<file path="config.mk">
export PLATFORM = ihp-sg13g2
export DESIGN_NAME = alu_issue_ctrl_flat
export DESIGN_NICKNAME = d
export VERILOG_FILES = /design/src/rtl/alu_issue_ctrl_if.sv /design/src/rtl/alu_issue_ctrl.sv /design/src/flat_wrapper.sv
export SDC_FILE = /design/constraint.sdc
export NUM_CORES = 1
export LEC_CHECK = 0
export BUFFER_PORTS_ARGS = -buffer_cell sg13g2_buf_4
export CAP_MARGIN = 20
export CORE_ASPECT_RATIO = 0.75
export CORE_UTILIZATION = 35
export DETAILED_ROUTE_END_ITERATION = 10
export GPL_TIMING_DRIVEN = 0
export SYNTH_ARGS = -nofsm -noshare
export SYNTH_HDL_FRONTEND = slang
export SYNTH_SLANG_ARGS = --single-unit
export TNS_END_PERCENT = 20
</file>
<file path="constraint.sdc">
create_clock -name clk -period 1.1 [get_ports clk]
set_input_delay 0.165 -clock clk [delete_from_list [all_inputs] [get_ports clk]]
set_output_delay 0.165 -clock clk [all_outputs]
set_load 0.1 [all_outputs]
</file>
<file path="src/rtl/alu_issue_ctrl_if.sv">
// Request, ALU operand/result and response signals between the issue controller
// and its surroundings. The controller uses the slave modport.
interface alu_issue_ctrl_if;
    logic        req_valid;
    logic        req_ready;
    logic [31:0] req_instr;
    logic [31:0] req_rs1;
    logic [31:0] req_rs2;
    logic [31:0] alu_op1;
    logic [31:0] alu_op2;
    logic [2:0]  alu_funct3;
    logic        alu_funct7;
    logic [31:0] adder_rsv;
    logic [31:0] shifter_rsv;
    logic [31:0] comparator_rsv;
    logic        rsp_valid;
    logic        rsp_ready;
    logic [4:0]  rsp_rd;
    logic [31:0] rsp_data;
    logic        rsp_we;
    logic        rsp_illegal;

    modport slave (
        input  req_valid, req_instr, req_rs1, req_rs2,
        input  adder_rsv, shifter_rsv, comparator_rsv, rsp_ready,
        output req_ready, alu_op1, alu_op2, alu_funct3, alu_funct7,
        output rsp_valid, rsp_rd, rsp_data, rsp_we, rsp_illegal
    );

    modport master (
        output req_valid, req_instr, req_rs1, req_rs2,
        output adder_rsv, shifter_rsv, comparator_rsv, rsp_ready,
        input  req_ready, alu_op1, alu_op2, alu_funct3, alu_funct7,
        input  rsp_valid, rsp_rd, rsp_data, rsp_we, rsp_illegal
    );
endinterface

</file>
<file path="src/rtl/alu_issue_ctrl.sv">
// ALU issue controller: decodes an OP/OP-IMM request, holds operands on the ALU
// for a programmable settle time, then returns the selected result with rd.
module alu_issue_ctrl #(
    parameter int unsigned EXEC_CYCLES = 1
) (
    input logic            clk,
    input logic            reset,
    alu_issue_ctrl_if.slave bus
);
    typedef enum logic [1:0] {IDLE, EXEC, RESP} state_t;

    // Settle cycles plus the final sampling cycle give EXEC_CYCLES+1 latency.
    localparam logic [3:0] CNT_LOAD = 4'(EXEC_CYCLES);

    state_t      state;
    logic [3:0]  cnt;
    logic [4:0]  rd_q;
    logic        illegal_q;

    logic [6:0]  opcode;
    logic [2:0]  dec_f3;
    logic        is_op;
    logic        is_imm;
    logic        legal;
    logic [31:0] dec_op2;
    logic        dec_f7;
    logic [31:0] sel_result;
    logic        accept;

    assign bus.req_ready = (state == IDLE) && !reset;
    assign accept        = bus.req_valid && bus.req_ready;

    always_comb begin
        opcode  = bus.req_instr[6:0];
        dec_f3  = bus.req_instr[14:12];
        is_op   = (opcode == 7'b0110011);
        is_imm  = (opcode == 7'b0010011);
        legal   = is_op || is_imm;
        dec_op2 = '0;
        dec_f7  = 1'b0;
        if (is_op) begin
            dec_op2 = bus.req_rs2;
            dec_f7  = bus.req_instr[30];
        end else if (is_imm) begin
            if (dec_f3 == 3'b001 || dec_f3 == 3'b101)
                dec_op2 = {27'd0, bus.req_instr[24:20]};
            else
                dec_op2 = {{20{bus.req_instr[31]}}, bus.req_instr[31:20]};
            // Only the right-shift immediates carry the arithmetic bit; there is no SUBI.
            dec_f7 = (dec_f3 == 3'b101) && bus.req_instr[30];
        end
    end

    always_comb begin
        sel_result = '0;
        case (bus.alu_funct3)
            3'b001, 3'b101: sel_result = bus.shifter_rsv;
            3'b010, 3'b011: sel_result = bus.comparator_rsv;
            default:        sel_result = bus.adder_rsv;
        endcase
    end

    always_ff @(posedge clk) begin
        if (reset) begin
            state           <= IDLE;
            cnt             <= '0;
            rd_q            <= '0;
            illegal_q       <= 1'b0;
            bus.alu_op1     <= '0;
            bus.alu_op2     <= '0;
            bus.alu_funct3  <= '0;
            bus.alu_funct7  <= 1'b0;
            bus.rsp_valid   <= 1'b0;
            bus.rsp_rd      <= '0;
            bus.rsp_data    <= '0;
            bus.rsp_we      <= 1'b0;
            bus.rsp_illegal <= 1'b0;
        end else begin
            case (state)
                IDLE: begin
                    if (accept) begin
                        bus.alu_op1    <= legal ? bus.req_rs1 : '0;
                        bus.alu_op2    <= dec_op2;
                        bus.alu_funct3 <= legal ? dec_f3 : '0;
                        bus.alu_funct7 <= dec_f7;
                        rd_q           <= bus.req_instr[11:7];
                        illegal_q      <= !legal;
                        cnt            <= CNT_LOAD;
                        state          <= EXEC;
                    end
                end
                EXEC: begin
                    if (cnt == '0) begin
                        bus.rsp_data    <= illegal_q ? '0 : sel_result;
                        bus.rsp_rd      <= rd_q;
                        bus.rsp_we      <= !illegal_q && (rd_q != '0);
                        bus.rsp_illegal <= illegal_q;
                        bus.rsp_valid   <= 1'b1;
                        state           <= RESP;
                    end else begin
                        cnt <= cnt - 4'd1;
                    end
                end
                RESP: begin
                    if (bus.rsp_ready) begin
                        bus.rsp_valid <= 1'b0;
                        state         <= IDLE;
                    end
                end
                default: state <= IDLE;
            endcase
        end
    end
endmodule

</file>
<file path="src/flat_wrapper.sv">
// flat-port wrapper written by rule: the top's interface ports become plain ports
module alu_issue_ctrl_flat 
#(
    parameter int unsigned EXEC_CYCLES = 1
)
  (clk, reset, bus_req_valid, bus_req_instr, bus_req_rs1, bus_req_rs2, bus_adder_rsv, bus_shifter_rsv, bus_comparator_rsv, bus_rsp_ready, bus_req_ready, bus_alu_op1, bus_alu_op2, bus_alu_funct3, bus_alu_funct7, bus_rsp_valid, bus_rsp_rd, bus_rsp_data, bus_rsp_we, bus_rsp_illegal);
  alu_issue_ctrl_if bus_i ();
  input logic clk;
  input logic reset;
  input wire logic [$bits(bus_i.req_valid)-1:0] bus_req_valid;
  input wire logic [$bits(bus_i.req_instr)-1:0] bus_req_instr;
  input wire logic [$bits(bus_i.req_rs1)-1:0] bus_req_rs1;
  input wire logic [$bits(bus_i.req_rs2)-1:0] bus_req_rs2;
  input wire logic [$bits(bus_i.adder_rsv)-1:0] bus_adder_rsv;
  input wire logic [$bits(bus_i.shifter_rsv)-1:0] bus_shifter_rsv;
  input wire logic [$bits(bus_i.comparator_rsv)-1:0] bus_comparator_rsv;
  input wire logic [$bits(bus_i.rsp_ready)-1:0] bus_rsp_ready;
  output wire logic [$bits(bus_i.req_ready)-1:0] bus_req_ready;
  output wire logic [$bits(bus_i.alu_op1)-1:0] bus_alu_op1;
  output wire logic [$bits(bus_i.alu_op2)-1:0] bus_alu_op2;
  output wire logic [$bits(bus_i.alu_funct3)-1:0] bus_alu_funct3;
  output wire logic [$bits(bus_i.alu_funct7)-1:0] bus_alu_funct7;
  output wire logic [$bits(bus_i.rsp_valid)-1:0] bus_rsp_valid;
  output wire logic [$bits(bus_i.rsp_rd)-1:0] bus_rsp_rd;
  output wire logic [$bits(bus_i.rsp_data)-1:0] bus_rsp_data;
  output wire logic [$bits(bus_i.rsp_we)-1:0] bus_rsp_we;
  output wire logic [$bits(bus_i.rsp_illegal)-1:0] bus_rsp_illegal;
  assign bus_i.req_valid = bus_req_valid;
  assign bus_i.req_instr = bus_req_instr;
  assign bus_i.req_rs1 = bus_req_rs1;
  assign bus_i.req_rs2 = bus_req_rs2;
  assign bus_i.adder_rsv = bus_adder_rsv;
  assign bus_i.shifter_rsv = bus_shifter_rsv;
  assign bus_i.comparator_rsv = bus_comparator_rsv;
  assign bus_i.rsp_ready = bus_rsp_ready;
  assign bus_req_ready = bus_i.req_ready;
  assign bus_alu_op1 = bus_i.alu_op1;
  assign bus_alu_op2 = bus_i.alu_op2;
  assign bus_alu_funct3 = bus_i.alu_funct3;
  assign bus_alu_funct7 = bus_i.alu_funct7;
  assign bus_rsp_valid = bus_i.rsp_valid;
  assign bus_rsp_rd = bus_i.rsp_rd;
  assign bus_rsp_data = bus_i.rsp_data;
  assign bus_rsp_we = bus_i.rsp_we;
  assign bus_rsp_illegal = bus_i.rsp_illegal;
  alu_issue_ctrl #(.EXEC_CYCLES(EXEC_CYCLES)) u_core (.clk(clk), .reset(reset), .bus(bus_i));
endmodule
</file>
==> out/summary.txt, run 1 <==
POWER AND IR DROP
-------------------------------------------------------------------------------
Proportion of total power due to net switching                           17.68%
Relative contribution of sequential cells to total power                  44.9%
Internal power summed over all cells                                  0.01105 W
Total power                                                           0.01342 W
Switching power                                                      0.002373 W
Leakage power                                                          840.6 nW
Power density cells                                                689.4 nW/um^2
Share of power burned in combinational logic                               9.8%
Worst IR drop on VDD                                                  13,240 uV
Clock group share of total power                                          45.3%

FINISH
-------------------------------------------------------------------------------
Final net count                                                           1,419
Ratio of cells with drive above 1 in the final layout                    36.94%
Utilization after layout                                                 65.20%
Number of antenna diodes                                                      0
Non-Filler Instances                                                      1,229
Area growth, synth to finish                                             80.12%
# fillers                                                                 1,479

WORST HOLD PATH
-------------------------------------------------------------------------------
Sink of the worst hold path                                        u_core.bus.alu_funct3[0]$_SDFFE_PP0P_
HP Class                                                           primary input to register
Number of cells on the worst hold path                                        3
Worst hold path startpoint                                         bus_req_instr[12]

STA
-------------------------------------------------------------------------------
Number of max-slew violations in the final report                             0
Final min period                                                       1.082 ns
Setup TNS                                                                  0 ns
Setup violators final                                                         0
RSZ-0062 raised after global routing                                       true
Max Fclk                                                              924.6 MHz
Worst hold slack                                                   -0.001938 ns
Max-fanout violation count                                                    1
Worst clock skew                                                    0.007268 ns
Final critical-path share of the clock period                            98.32%
Headroom to the max-slew limit                                           88.37%
Final count of hold timing violations                                         1
Actual slew at the worst max-slew pin                                 0.2916 ns

DIE
-------------------------------------------------------------------------------
Die boundary width                                                 237.9 microns
Area of the core                                                   29,860 sq um
Top Ports                                                                   305
Vertical die dimension                                             187.2 microns
Number of placement rows                                                     39
Tap Cells                                                                     0
Starting density of the core                                             36.20%
Die area                                                           44,530 sq um

OUTCOME
-------------------------------------------------------------------------------
Status                                                             finished with violations
Violations in the final reports                                    hold timing, fanout limit

CLOCK TREE
-------------------------------------------------------------------------------
Number of sinks handled by clock tree synthesis                             120
Maximum level of the CTS H-tree                                               5
TritonCTS clock tree                                                      built
Skew-Pair Late Insertion Delay                                          0.37 ns
Clock root buffer master                                                  buf_8
Number of clock buffers inserted by TritonCTS                                49
Reg clk slew, reported paths                                            0.02 ns
Worst-case clock buffer depth                                                 3

GLOBAL ROUTE
-------------------------------------------------------------------------------
Antenna violations before repair                                              0
GR Util All Layers                                                       10.65%
Largest net degree at the start of global routing                            17
First-pass GRT wire length                                         53,210 microns
Via count of the first global-routing pass                                7,250
Overall overflow remaining after global route                                 0

CRITICAL PATH
-------------------------------------------------------------------------------
CP Data Required Time                                                   0.94 ns
Reg-to-reg critical path endpoint                                  u_core.bus.rsp_data[25]$_SDFFE_PP0P_
Worst Setup End Kind                                                output port
Type of the worst setup path                                       register to output port
Register-to-Register Setup Slack                                        0.04 ns
Worst Reg-to-Reg Cells                                                        7
Category of the worst setup path launch point                          register
Worst r2r src                                                      u_core.state[0]$_SDFFE_PP0P_
Worst Path Max Fanout                                                         3
Worst endpoint data arrival time                                        0.92 ns

LOGIC SYNTHESIS
-------------------------------------------------------------------------------
Share of Yosys cell area claimed by the top area cell type               54.40%
Average size of a mapped cell                                       16.89 sq um
Synth top area cells                                               dfrbpq_1 54%, a21oi_1 7.6%, nand3_1 6.8%
Cell area after synthesis                                          10,810 sq um
Dominant cell type by area after synthesis                             dfrbpq_1
Total of flip-flops plus latches after synthesis                            120
Number of cells produced by synthesis                                       640
Count of warnings emitted by yosys                                            1
Number of unique standard cell types used by synthesis                       29
Sequential-to-total area share from yosys stat                           54.40%

ROUTING
-------------------------------------------------------------------------------
Count of vias placed by the detailed router                               6,563
Post-DR vias/cell                                                         5.340
Average wire per cell in the routed design                         29.12 microns
First-iteration detailed-routing DRC count                                  373
ANT nets after route                                                          0
Detailed-routing iteration count for the pre-antenna-repair pass              4
Total DRC errors in the routed layout                                         0
Final Routed Wirelength                                            35,790 microns

PLACED DESIGN
-------------------------------------------------------------------------------
Number of buffers inserted by port buffering                                298
Cell Count Post-Placement                                                 1,114
Half-perimeter wire length after placement                         28,520 microns
Placer's final routability congestion estimate                           0.6119

RUN
-------------------------------------------------------------------------------
Max-cap violations                                                            0

==> cell usage after synthesis (all sizes together) <==
cell type,n
a21oi,90
dfrbpq,120
nor4,2
a21o,34
o21ai,47
and2,23
or2,2
nor3,3
nor2b,5
nor2,7
a22oi,32
or3,1
mux2,5
nand4,15
tiehi,1
nand3,81
nand3b,21
nand2b,7
a221oi,1
buf,66
nand2,70
and3,2
inv,5
==> worst max-delay path by stage <==
stage,from,endpoint,slack [ns],cells after the start
finish,u_core.state[0]$_SDFFE_PP0P_,bus_req_ready,0.02,3
global route,u_core.state[0]$_SDFFE_PP0P_,bus_req_ready,-0.04,3
CTS,u_core.state[0]$_SDFFE_PP0P_,u_core.bus.rsp_data[19]$_SDFFE_PP0P_,-0.03,8
detailed placement,bus_req_instr[3],u_core.bus.alu_op1[27]$_SDFFE_PP0P_,-0.50,9
global placement,reset,u_core.bus.alu_op1[20]$_SDFFE_PP0P_,-0.11,5
floorplan,u_core.state[0]$_SDFFE_PP0P_,u_core.bus.alu_op2[10]$_SDFFE_PP0P_,-0.29,6
==> cells in the final DEF (no fill, tap or decap), types with 21 or more instances in the layout <==
cell           Yosys  layout
buf_4              2     319
tiehi              1     120
dfrbpq_1         120     117
nand3_1           81      81
a21oi_1           90      80
nand2_1           70      70
buf_8              4      52
dlygate4sd3_1      0      48
buf_1             40      47
o21ai_1           47      47
buf_2             20      42
a21o_1            34      34
a22oi_1           32      32
and2_1            23      23
nand3b_1          21      21
==> flip-flops by register name, indices dropped and copies added, names as in the netlist <==
| signal | cells |
|---|---|
| u_core.bus.alu_funct3 | 3 |
| u_core.bus.alu_funct7 | 1 |
| u_core.bus.alu_op1 | 32 |
| u_core.bus.alu_op2 | 32 |
| u_core.bus.rsp_data | 32 |
| u_core.bus.rsp_illegal | 1 |
| u_core.bus.rsp_rd | 5 |
| u_core.bus.rsp_valid | 1 |
| u_core.bus.rsp_we | 1 |
| u_core.cnt | 4 |
| u_core.illegal_q | 1 |
| u_core.rd_q | 5 |
| u_core.state | 2 |
==> power groups by stage <==
stage / registers (W) / clock network, W / logic (W)
after floorplan: 0.00623 / 0 / 0.000338
after global placement: 0.00607 / 0 / 0.00103
after detailed placement: 0.00607 / 0 / 0.00108
after CTS: 0.00603 / 0.00611 / 0.00127
after global routing: 0.00603 / 0.00637 / 0.00140
final: 0.00603 / 0.00607 / 0.00132
==> worst max-delay path, stage by stage (launching register included) <==
cell	delay, ns
dfrbpq_2	0.19
nor3_2	0.13
buf_2	0.13
buf_16	0.10
==> kinds of logic (layout without fill, tap and decap cells) <==
| family | Yosys count | count (layout) | share of synthesized area [%] |
|---|---|---|---|
| AND/OR/NAND/NOR | 239 | 239 | 20.10 |
| multiplexers | 5 | 5 | 0.8394 |
| AO/OA/AOI/OAI | 204 | 204 | 18.84 |
| buffers and inverters | 71 | 541 | 5.759 |
| other | 1 | 120 | 0.06716 |
| flip-flops | 120 | 120 | 54.40 |
==> layout make-up <==
class                   count  area (sq um)  area share, %
plain buffers              62         689.5          3.541
clock buffers              49          1504          7.726
clock inverters             8         43.55         0.2237
inverters                   5         27.22         0.1398
multi-input cells         448          4373          22.46
flip-flops and latches    120          5884          30.22
tie cells                 120         870.9          4.473
repair buffers            417          6076          31.21
==> what timing repair did <==
item	CTS	global route
hold buffers	48	0
resized for setup	78	49
setup buffers	12	4
pin swaps	26	27
endpoints found under the setup margin	110	112
hold endpoints to repair	44	0
==> metrics by stage <==
step,setup slack [ns],instance area (sq um),hold slack (ns)
after detailed placement,-0.4990,16510,0.2897
after global routing,-0.03819,19470,0.002141
final,0.01843,19470,-0.001938
after global placement,-0.1111,16100,0.2862
after CTS,-0.02877,19200,0.001113
after floorplan,-0.2896,11770,0.2699
==> routing by layer <==
layer,wire length (microns),global-route usage (%)
Metal2,17770,24.51
Metal3,17450,18.51
Metal4,577,0.3344
Metal5,4,0
Note: power is estimated with default switching activity, not from simulation.
==> run 2: changes to the inputs <==
CORE_UTILIZATION = 44   (was 35)
PLACE_DENSITY = 0.79   (was not set)
==> out/summary.txt, run 2 (synthesized netlist as in run 1, its figures left out) <==
POWER AND IR DROP
-------------------------------------------------------------------------------
Leakage power                                                          487.7 nW
Worst IR drop on VDD                                                  12,270 uV
Power density cells                                                683.0 nW/um^2

ROUTING
-------------------------------------------------------------------------------
Detailed-routing iteration count for the pre-antenna-repair pass              4
First-iteration detailed-routing DRC count                                  438
Count of vias placed by the detailed router                               7,035
Average wire per cell in the routed design                         30.36 microns
ANT nets after route                                                          0
Total DRC errors in the routed layout                                         0
Final Routed Wirelength                                            37,590 microns
Post-DR vias/cell                                                         5.683

STA
-------------------------------------------------------------------------------
Final count of hold timing violations                                         0
Worst setup margin                                                  0.002220 ns
Worst clock skew                                                    0.006794 ns
RSZ-0062 raised after global routing                                       true
Worst hold slack                                                     0.01504 ns
Final min period                                                       1.098 ns
Headroom to the max-slew limit                                           86.23%
Max Fclk                                                              910.9 MHz
Number of max-slew violations in the final report                             0
Actual slew at the worst max-slew pin                                 0.3452 ns
Setup TNS                                                                  0 ns
Max-fanout violation count                                                    1
Final critical-path share of the clock period                            99.80%
Setup violators final                                                         0

CLOCK TREE
-------------------------------------------------------------------------------
Number of clock buffers inserted by TritonCTS                                49
TritonCTS clock tree                                                      built
Clock root buffer master                                                  buf_8
Skew-Pair Late Insertion Delay                                          0.37 ns
Maximum level of the CTS H-tree                                               5
Reg clk slew, reported paths                                            0.02 ns
Worst-case clock buffer depth                                                 3
Number of sinks handled by clock tree synthesis                             120

CRITICAL PATH
-------------------------------------------------------------------------------
Type of the worst setup path                                       register to register
Worst Setup End Kind                                                   register
Crit path buffers/inverters                                                   3
Critical path's most frequent cell                                        buf_8
CP Data Required Time                                                   1.33 ns
Worst Path Max Fanout                                                         8
Category of the worst setup path launch point                          register
CP max stage delay                                                      0.19 ns
Cell breakdown of the critical path                                nor3_2 -> and2_1 -> buf_8 -> buf_8 -> buf_8 -> nand3_1 -> a21oi_1
Crit path max-delay family                                         simple AND/OR/NAND/NOR gates
Crit path max-delay cell type                                          dfrbpq_2
Worst endpoint data arrival time                                        1.33 ns

FINISH
-------------------------------------------------------------------------------
Final net count                                                           1,428
Ratio of cells with drive above 1 in the final layout                    37.32%
# fillers                                                                   859
Area growth, synth to finish                                             81.95%
Number of antenna diodes                                                      0
Area of combinational cells with multiple inputs                     4420 sq um
Non-Filler Cell Area, Final                                        19,670 sq um
Registers with the most flip-flops                                 u_core.bus.alu_op1: 32 flops, u_core.bus.alu_op2: 32 flops, u_core.bus.rsp_data: 32 flops
Highest-count cells in the layout ignoring fill and taps           315 x buf_4, 120 x tiehi, 114 x dfrbpq_1
Area taken by flip-flops and latches                                 5890 sq um
Commonest non-fill, non-tap cell in the layout                            buf_4

DIE
-------------------------------------------------------------------------------
Vertical die dimension                                             170.7 microns
Tap Cells                                                                     0
Die boundary width                                                 216.0 microns
Die area                                                           36,870 sq um
Number of placement rows                                                     35
Starting density of the core                                             45.27%
Top Ports                                                                   305
Area of the core                                                   23,880 sq um

GLOBAL ROUTE
-------------------------------------------------------------------------------
Largest net degree at the start of global routing                            17
Via count of the first global-routing pass                                7,152
GR Util All Layers                                                       12.94%
First-pass GRT wire length                                         53,750 microns
Antenna violations before repair                                              0
Overall overflow remaining after global route                                 0

PLACED DESIGN
-------------------------------------------------------------------------------
Half-perimeter wire length after placement                         27,360 microns
Number of buffers inserted by port buffering                                298
Placer's final routability congestion estimate                           0.5981
Cell area reported after detailed placement                        16,510 sq um
Pre-CTS setup slack                                                  -0.4646 ns

WORST HOLD PATH
-------------------------------------------------------------------------------
HP Class                                                           primary input to register

OUTCOME
-------------------------------------------------------------------------------
Violations in the final reports                                    fanout limit
Status                                                             finished with violations

RUN
-------------------------------------------------------------------------------
Max-cap violations                                                            0

==> run 2: changes by cell type in the layout (fill, tap and decap cells not counted) <==
cell	before	now
buf_2	42	36
buf_16	20	21
a21oi_2	10	18
nor2b_1	4	3
nor2b_2	1	2
dfrbpq_1	117	114
buf_8	52	57
a21oi_1	80	72
buf_1	47	60
buf_4	319	315
dfrbpq_2	3	6
==> run 2: worst paths after layout <==
| path | endpoint | start | slack, ns | depth (start not counted) |
|---|---|---|---|---|
| max | u_core.bus.alu_op2[3]$_SDFFE_PP0P_ | u_core.state[1]$_SDFFE_PP0P_ | 0.002 | 7 |
| min | u_core.bus.alu_op2[8]$_SDFFE_PP0P_ | bus_req_instr[28] | 0.02 | 3 |
| max reg2reg | u_core.bus.alu_op2[3]$_SDFFE_PP0P_ | u_core.state[1]$_SDFFE_PP0P_ | 0.002 | 7 |
| min reg2reg | u_core.bus.alu_op1[21]$_SDFFE_PP0P_ | u_core.bus.alu_op1[21]$_SDFFE_PP0P_ | 0.30 | 2 |
==> run 2: tightest hold or removal path, cell delays in order <==
cell and delay [ns]:
buf_4 0.06, nand4_1 0.04, nand3_1 0.07
==> run 2: power by group <==
group	total, W	switching (W)	internal (W)
combinational	0.00136	0.000621	0.000736
clock	0.00604	0.00172	0.00432
sequential	0.00603	0.0000278	0.00600
==> run 2: repair_timing <==
item	4_1_cts	5_1_grt
hold buffers	48	0
gates resized for setup	85	54
pin swaps	35	17
hold endpoints to repair	45	0
setup buffers	13	15
endpoints found under the setup margin	106	108
==> run 2: cell type report <==
class                   count  area share (%)
clock buffers              49           7.648
plain buffers              62           3.580
clock inverters             8          0.2214
repair buffers            426           31.56
tie cells                 120           4.428
multi-input cells         448           22.47
flip-flops and latches    120           29.95
inverters                   5          0.1384
==> run 2: metal layers <==
metal	wire (microns)	GRT usage (%)
Metal5	0	0
Metal4	2046	0.2645
Metal3	16890	20.57
Metal2	18650	32.09
==> run 2: metrics by stage <==
step / cells / utilization (%) / total power, W
final: 1238 / 82.36 / 0.01343
after CTS: 1229 / 80.83 / 0.01335
after floorplan: 759 / - / 0.006572
after global placement: 1057 / 67.42 / 0.007090
after detailed placement: 1114 / 69.16 / 0.007148
after global routing: 1238 / 82.36 / 0.01377
==> run 3: changes to the inputs <==
CTS_BUF_LIST = sg13g2_buf_16   (was not set)
==> out/summary.txt, run 3 (synthesized netlist as in run 1, its figures left out) <==
ROUTING
-------------------------------------------------------------------------------
ANT nets after route                                                          0
Average wire per cell in the routed design                         31.22 microns
Total DRC errors in the routed layout                                         0
Metal4 Routed Length                                               1331 microns
First-iteration detailed-routing DRC count                                  377
Post-DR vias/cell                                                         5.700
Detailed-routing iteration count for the pre-antenna-repair pass              4
DR WL Metal3                                                       17,130 microns
Final Routed Wirelength                                            37,120 microns
Count of vias placed by the detailed router                               6,777
WL Metal2                                                          18,630 microns

DIE
-------------------------------------------------------------------------------
Die boundary width                                                 216.0 microns
Area of the core                                                   23,880 sq um
Number of placement rows                                                     35
Die area                                                           36,870 sq um
Starting density of the core                                             45.27%
Tap Cells                                                                     0
Top Ports                                                                   305
Vertical die dimension                                             170.7 microns

CLOCK TREE
-------------------------------------------------------------------------------
Number of clock buffers inserted by TritonCTS                                49
Reg clk slew, reported paths                                            0.02 ns
Clock root buffer master                                                 buf_16
Worst-case clock buffer depth                                                 3
TritonCTS clock tree                                                      built
Skew-Pair Late Insertion Delay                                          0.28 ns
Maximum level of the CTS H-tree                                               5
Number of sinks handled by clock tree synthesis                             120

CRITICAL PATH
-------------------------------------------------------------------------------
Worst Setup End Kind                                                   register
Worst endpoint data arrival time                                        1.26 ns
CP Data Required Time                                                   1.26 ns
Crit path from                                                     u_core.state[0]$_SDFFE_PP0P_
Register-to-Register Setup Slack                                      -0.005 ns
Type of the worst setup path                                       register to register
Worst r2r src                                                      u_core.state[0]$_SDFFE_PP0P_
Worst Path Max Fanout                                                         8
Category of the worst setup path launch point                          register

FINISH
-------------------------------------------------------------------------------
# fillers                                                                   873
Non-Filler Cell Area, Final                                        19,550 sq um
Commonest non-fill, non-tap cell in the layout                            buf_4
Registers with the most flip-flops                                 u_core.bus.alu_op1: 32 flops, u_core.bus.alu_op2: 32 flops, u_core.bus.rsp_data: 32 flops
Area growth, synth to finish                                             80.85%
Ratio of cells with drive above 1 in the final layout                    38.35%
Number of antenna diodes                                                      0
Final net count                                                           1,379
Highest-count cells in the layout ignoring fill and taps           322 x buf_4, 120 x tiehi, 113 x dfrbpq_1

PLACED DESIGN
-------------------------------------------------------------------------------
Placer's final routability congestion estimate                           0.5981
Cell area reported after detailed placement                        16,510 sq um
Half-perimeter wire length after placement                         27,360 microns
Number of buffers inserted by port buffering                                298
Pre-CTS setup slack                                                  -0.4646 ns

STA
-------------------------------------------------------------------------------
Actual slew at the worst max-slew pin                                 0.3761 ns
Final critical-path share of the clock period                            100.5%
Max-fanout violation count                                                    1
Setup violators final                                                         2
Number of max-slew violations in the final report                             0
Worst clock skew                                                    0.006110 ns
Final count of hold timing violations                                         0
Worst hold slack                                                     0.05361 ns
Headroom to the max-slew limit                                           85.00%
Final min period                                                       1.105 ns
Worst setup margin                                                 -0.005239 ns
Setup TNS                                                          -0.009984 ns
Max Fclk                                                              904.8 MHz
RSZ-0062 raised after global routing                                       true

GLOBAL ROUTE
-------------------------------------------------------------------------------
Overall overflow remaining after global route                                 0
Antenna violations before repair                                              0
GR Util All Layers                                                       12.62%
Via count of the first global-routing pass                                6,918
Largest net degree at the start of global routing                            17
First-pass GRT wire length                                         52,440 microns

POWER AND IR DROP
-------------------------------------------------------------------------------
Total power                                                           0.01583 W
Leakage power                                                          495.1 nW
Power density cells                                                809.8 nW/um^2
Worst IR drop on VDD                                                  11,800 uV

OUTCOME
-------------------------------------------------------------------------------
Status                                                             finished with violations
Violations in the final reports                                    fanout limit, setup timing

WORST HOLD PATH
-------------------------------------------------------------------------------
Worst hold path startpoint                                         bus_req_instr[9]
HP Class                                                           primary input to register

RUN
-------------------------------------------------------------------------------
Max-cap violations                                                            0

run 3: changes by cell type in the layout (fill, tap and decap cells not counted), sizes merged:
cell / previous run / this run
dlygate4sd3: 48 / 0
buf: 489 / 488
run 3: where the power goes:
| group | switching [W] | internal (W) | total [W] |
|---|---|---|---|
| logic | 0.000601 | 0.000626 | 0.00123 |
| registers | 0.0000287 | 0.00601 | 0.00604 |
| clock network | 0.00210 | 0.00646 | 0.00856 |
run 3: what timing repair did:
item	in CTS	in global routing
pin swaps	21	24
setup buffers	14	11
hold buffers	0	0
endpoints found under the setup margin	108	109
resized for setup	84	50
run 3: area by class of cell:
type                    count  area [sq um]  share of cell area, %
flip-flops and latches    120          5891                  30.14
plain buffers              61         733.0                  3.750
multi-input cells         448          4396                  22.49
inverters                   5         27.22                 0.1392
repair buffers            378          5362                  27.43
clock buffers              49          2223                  11.37
clock inverters             8         43.55                 0.2228
tie cells                 120         870.9                  4.456
run 3: layer usage:
metal,vias up,GRT usage [%],part of all wire [%]
Metal5,-,0,0.084
Metal4,2,0,3.6
Metal3,198,20.87,46
Metal2,3216,30.54,50
Metal1,3361,-,-
run 3: path summary, 6_finish.rpt:
kind	end	cells past startpoint
min reg2reg	u_core.bus.alu_op1[17]$_SDFFE_PP0P_	2
max reg2reg	u_core.bus.rsp_data[11]$_SDFFE_PP0P_	7
max	u_core.bus.rsp_data[11]$_SDFFE_PP0P_	7
min	u_core.rd_q[2]$_SDFFE_PP0P_	3
run 3: per-stage QoR:
| stage | utilization, % | std cells |
|---|---|---|
| 3_5_place_dp | 69.16 | 1114 |
| 5_1_grt | 81.86 | 1189 |
| 4_1_cts | 80.38 | 1182 |
| 6_report | 81.86 | 1189 |
| 2_1_floorplan | - | 759 |
| 3_3_place_gp | 67.42 | 1057 |
run 3: worst max-delay path, cell delays in order, from the launching register on:
cell,delay (ns)
dfrbpq_2,0.19
nor2b_2,0.15
buf_8,0.10
and3_1,0.14
nor2_2,0.10
buf_8,0.11
buf_16,0.08
a21o_1,0.12
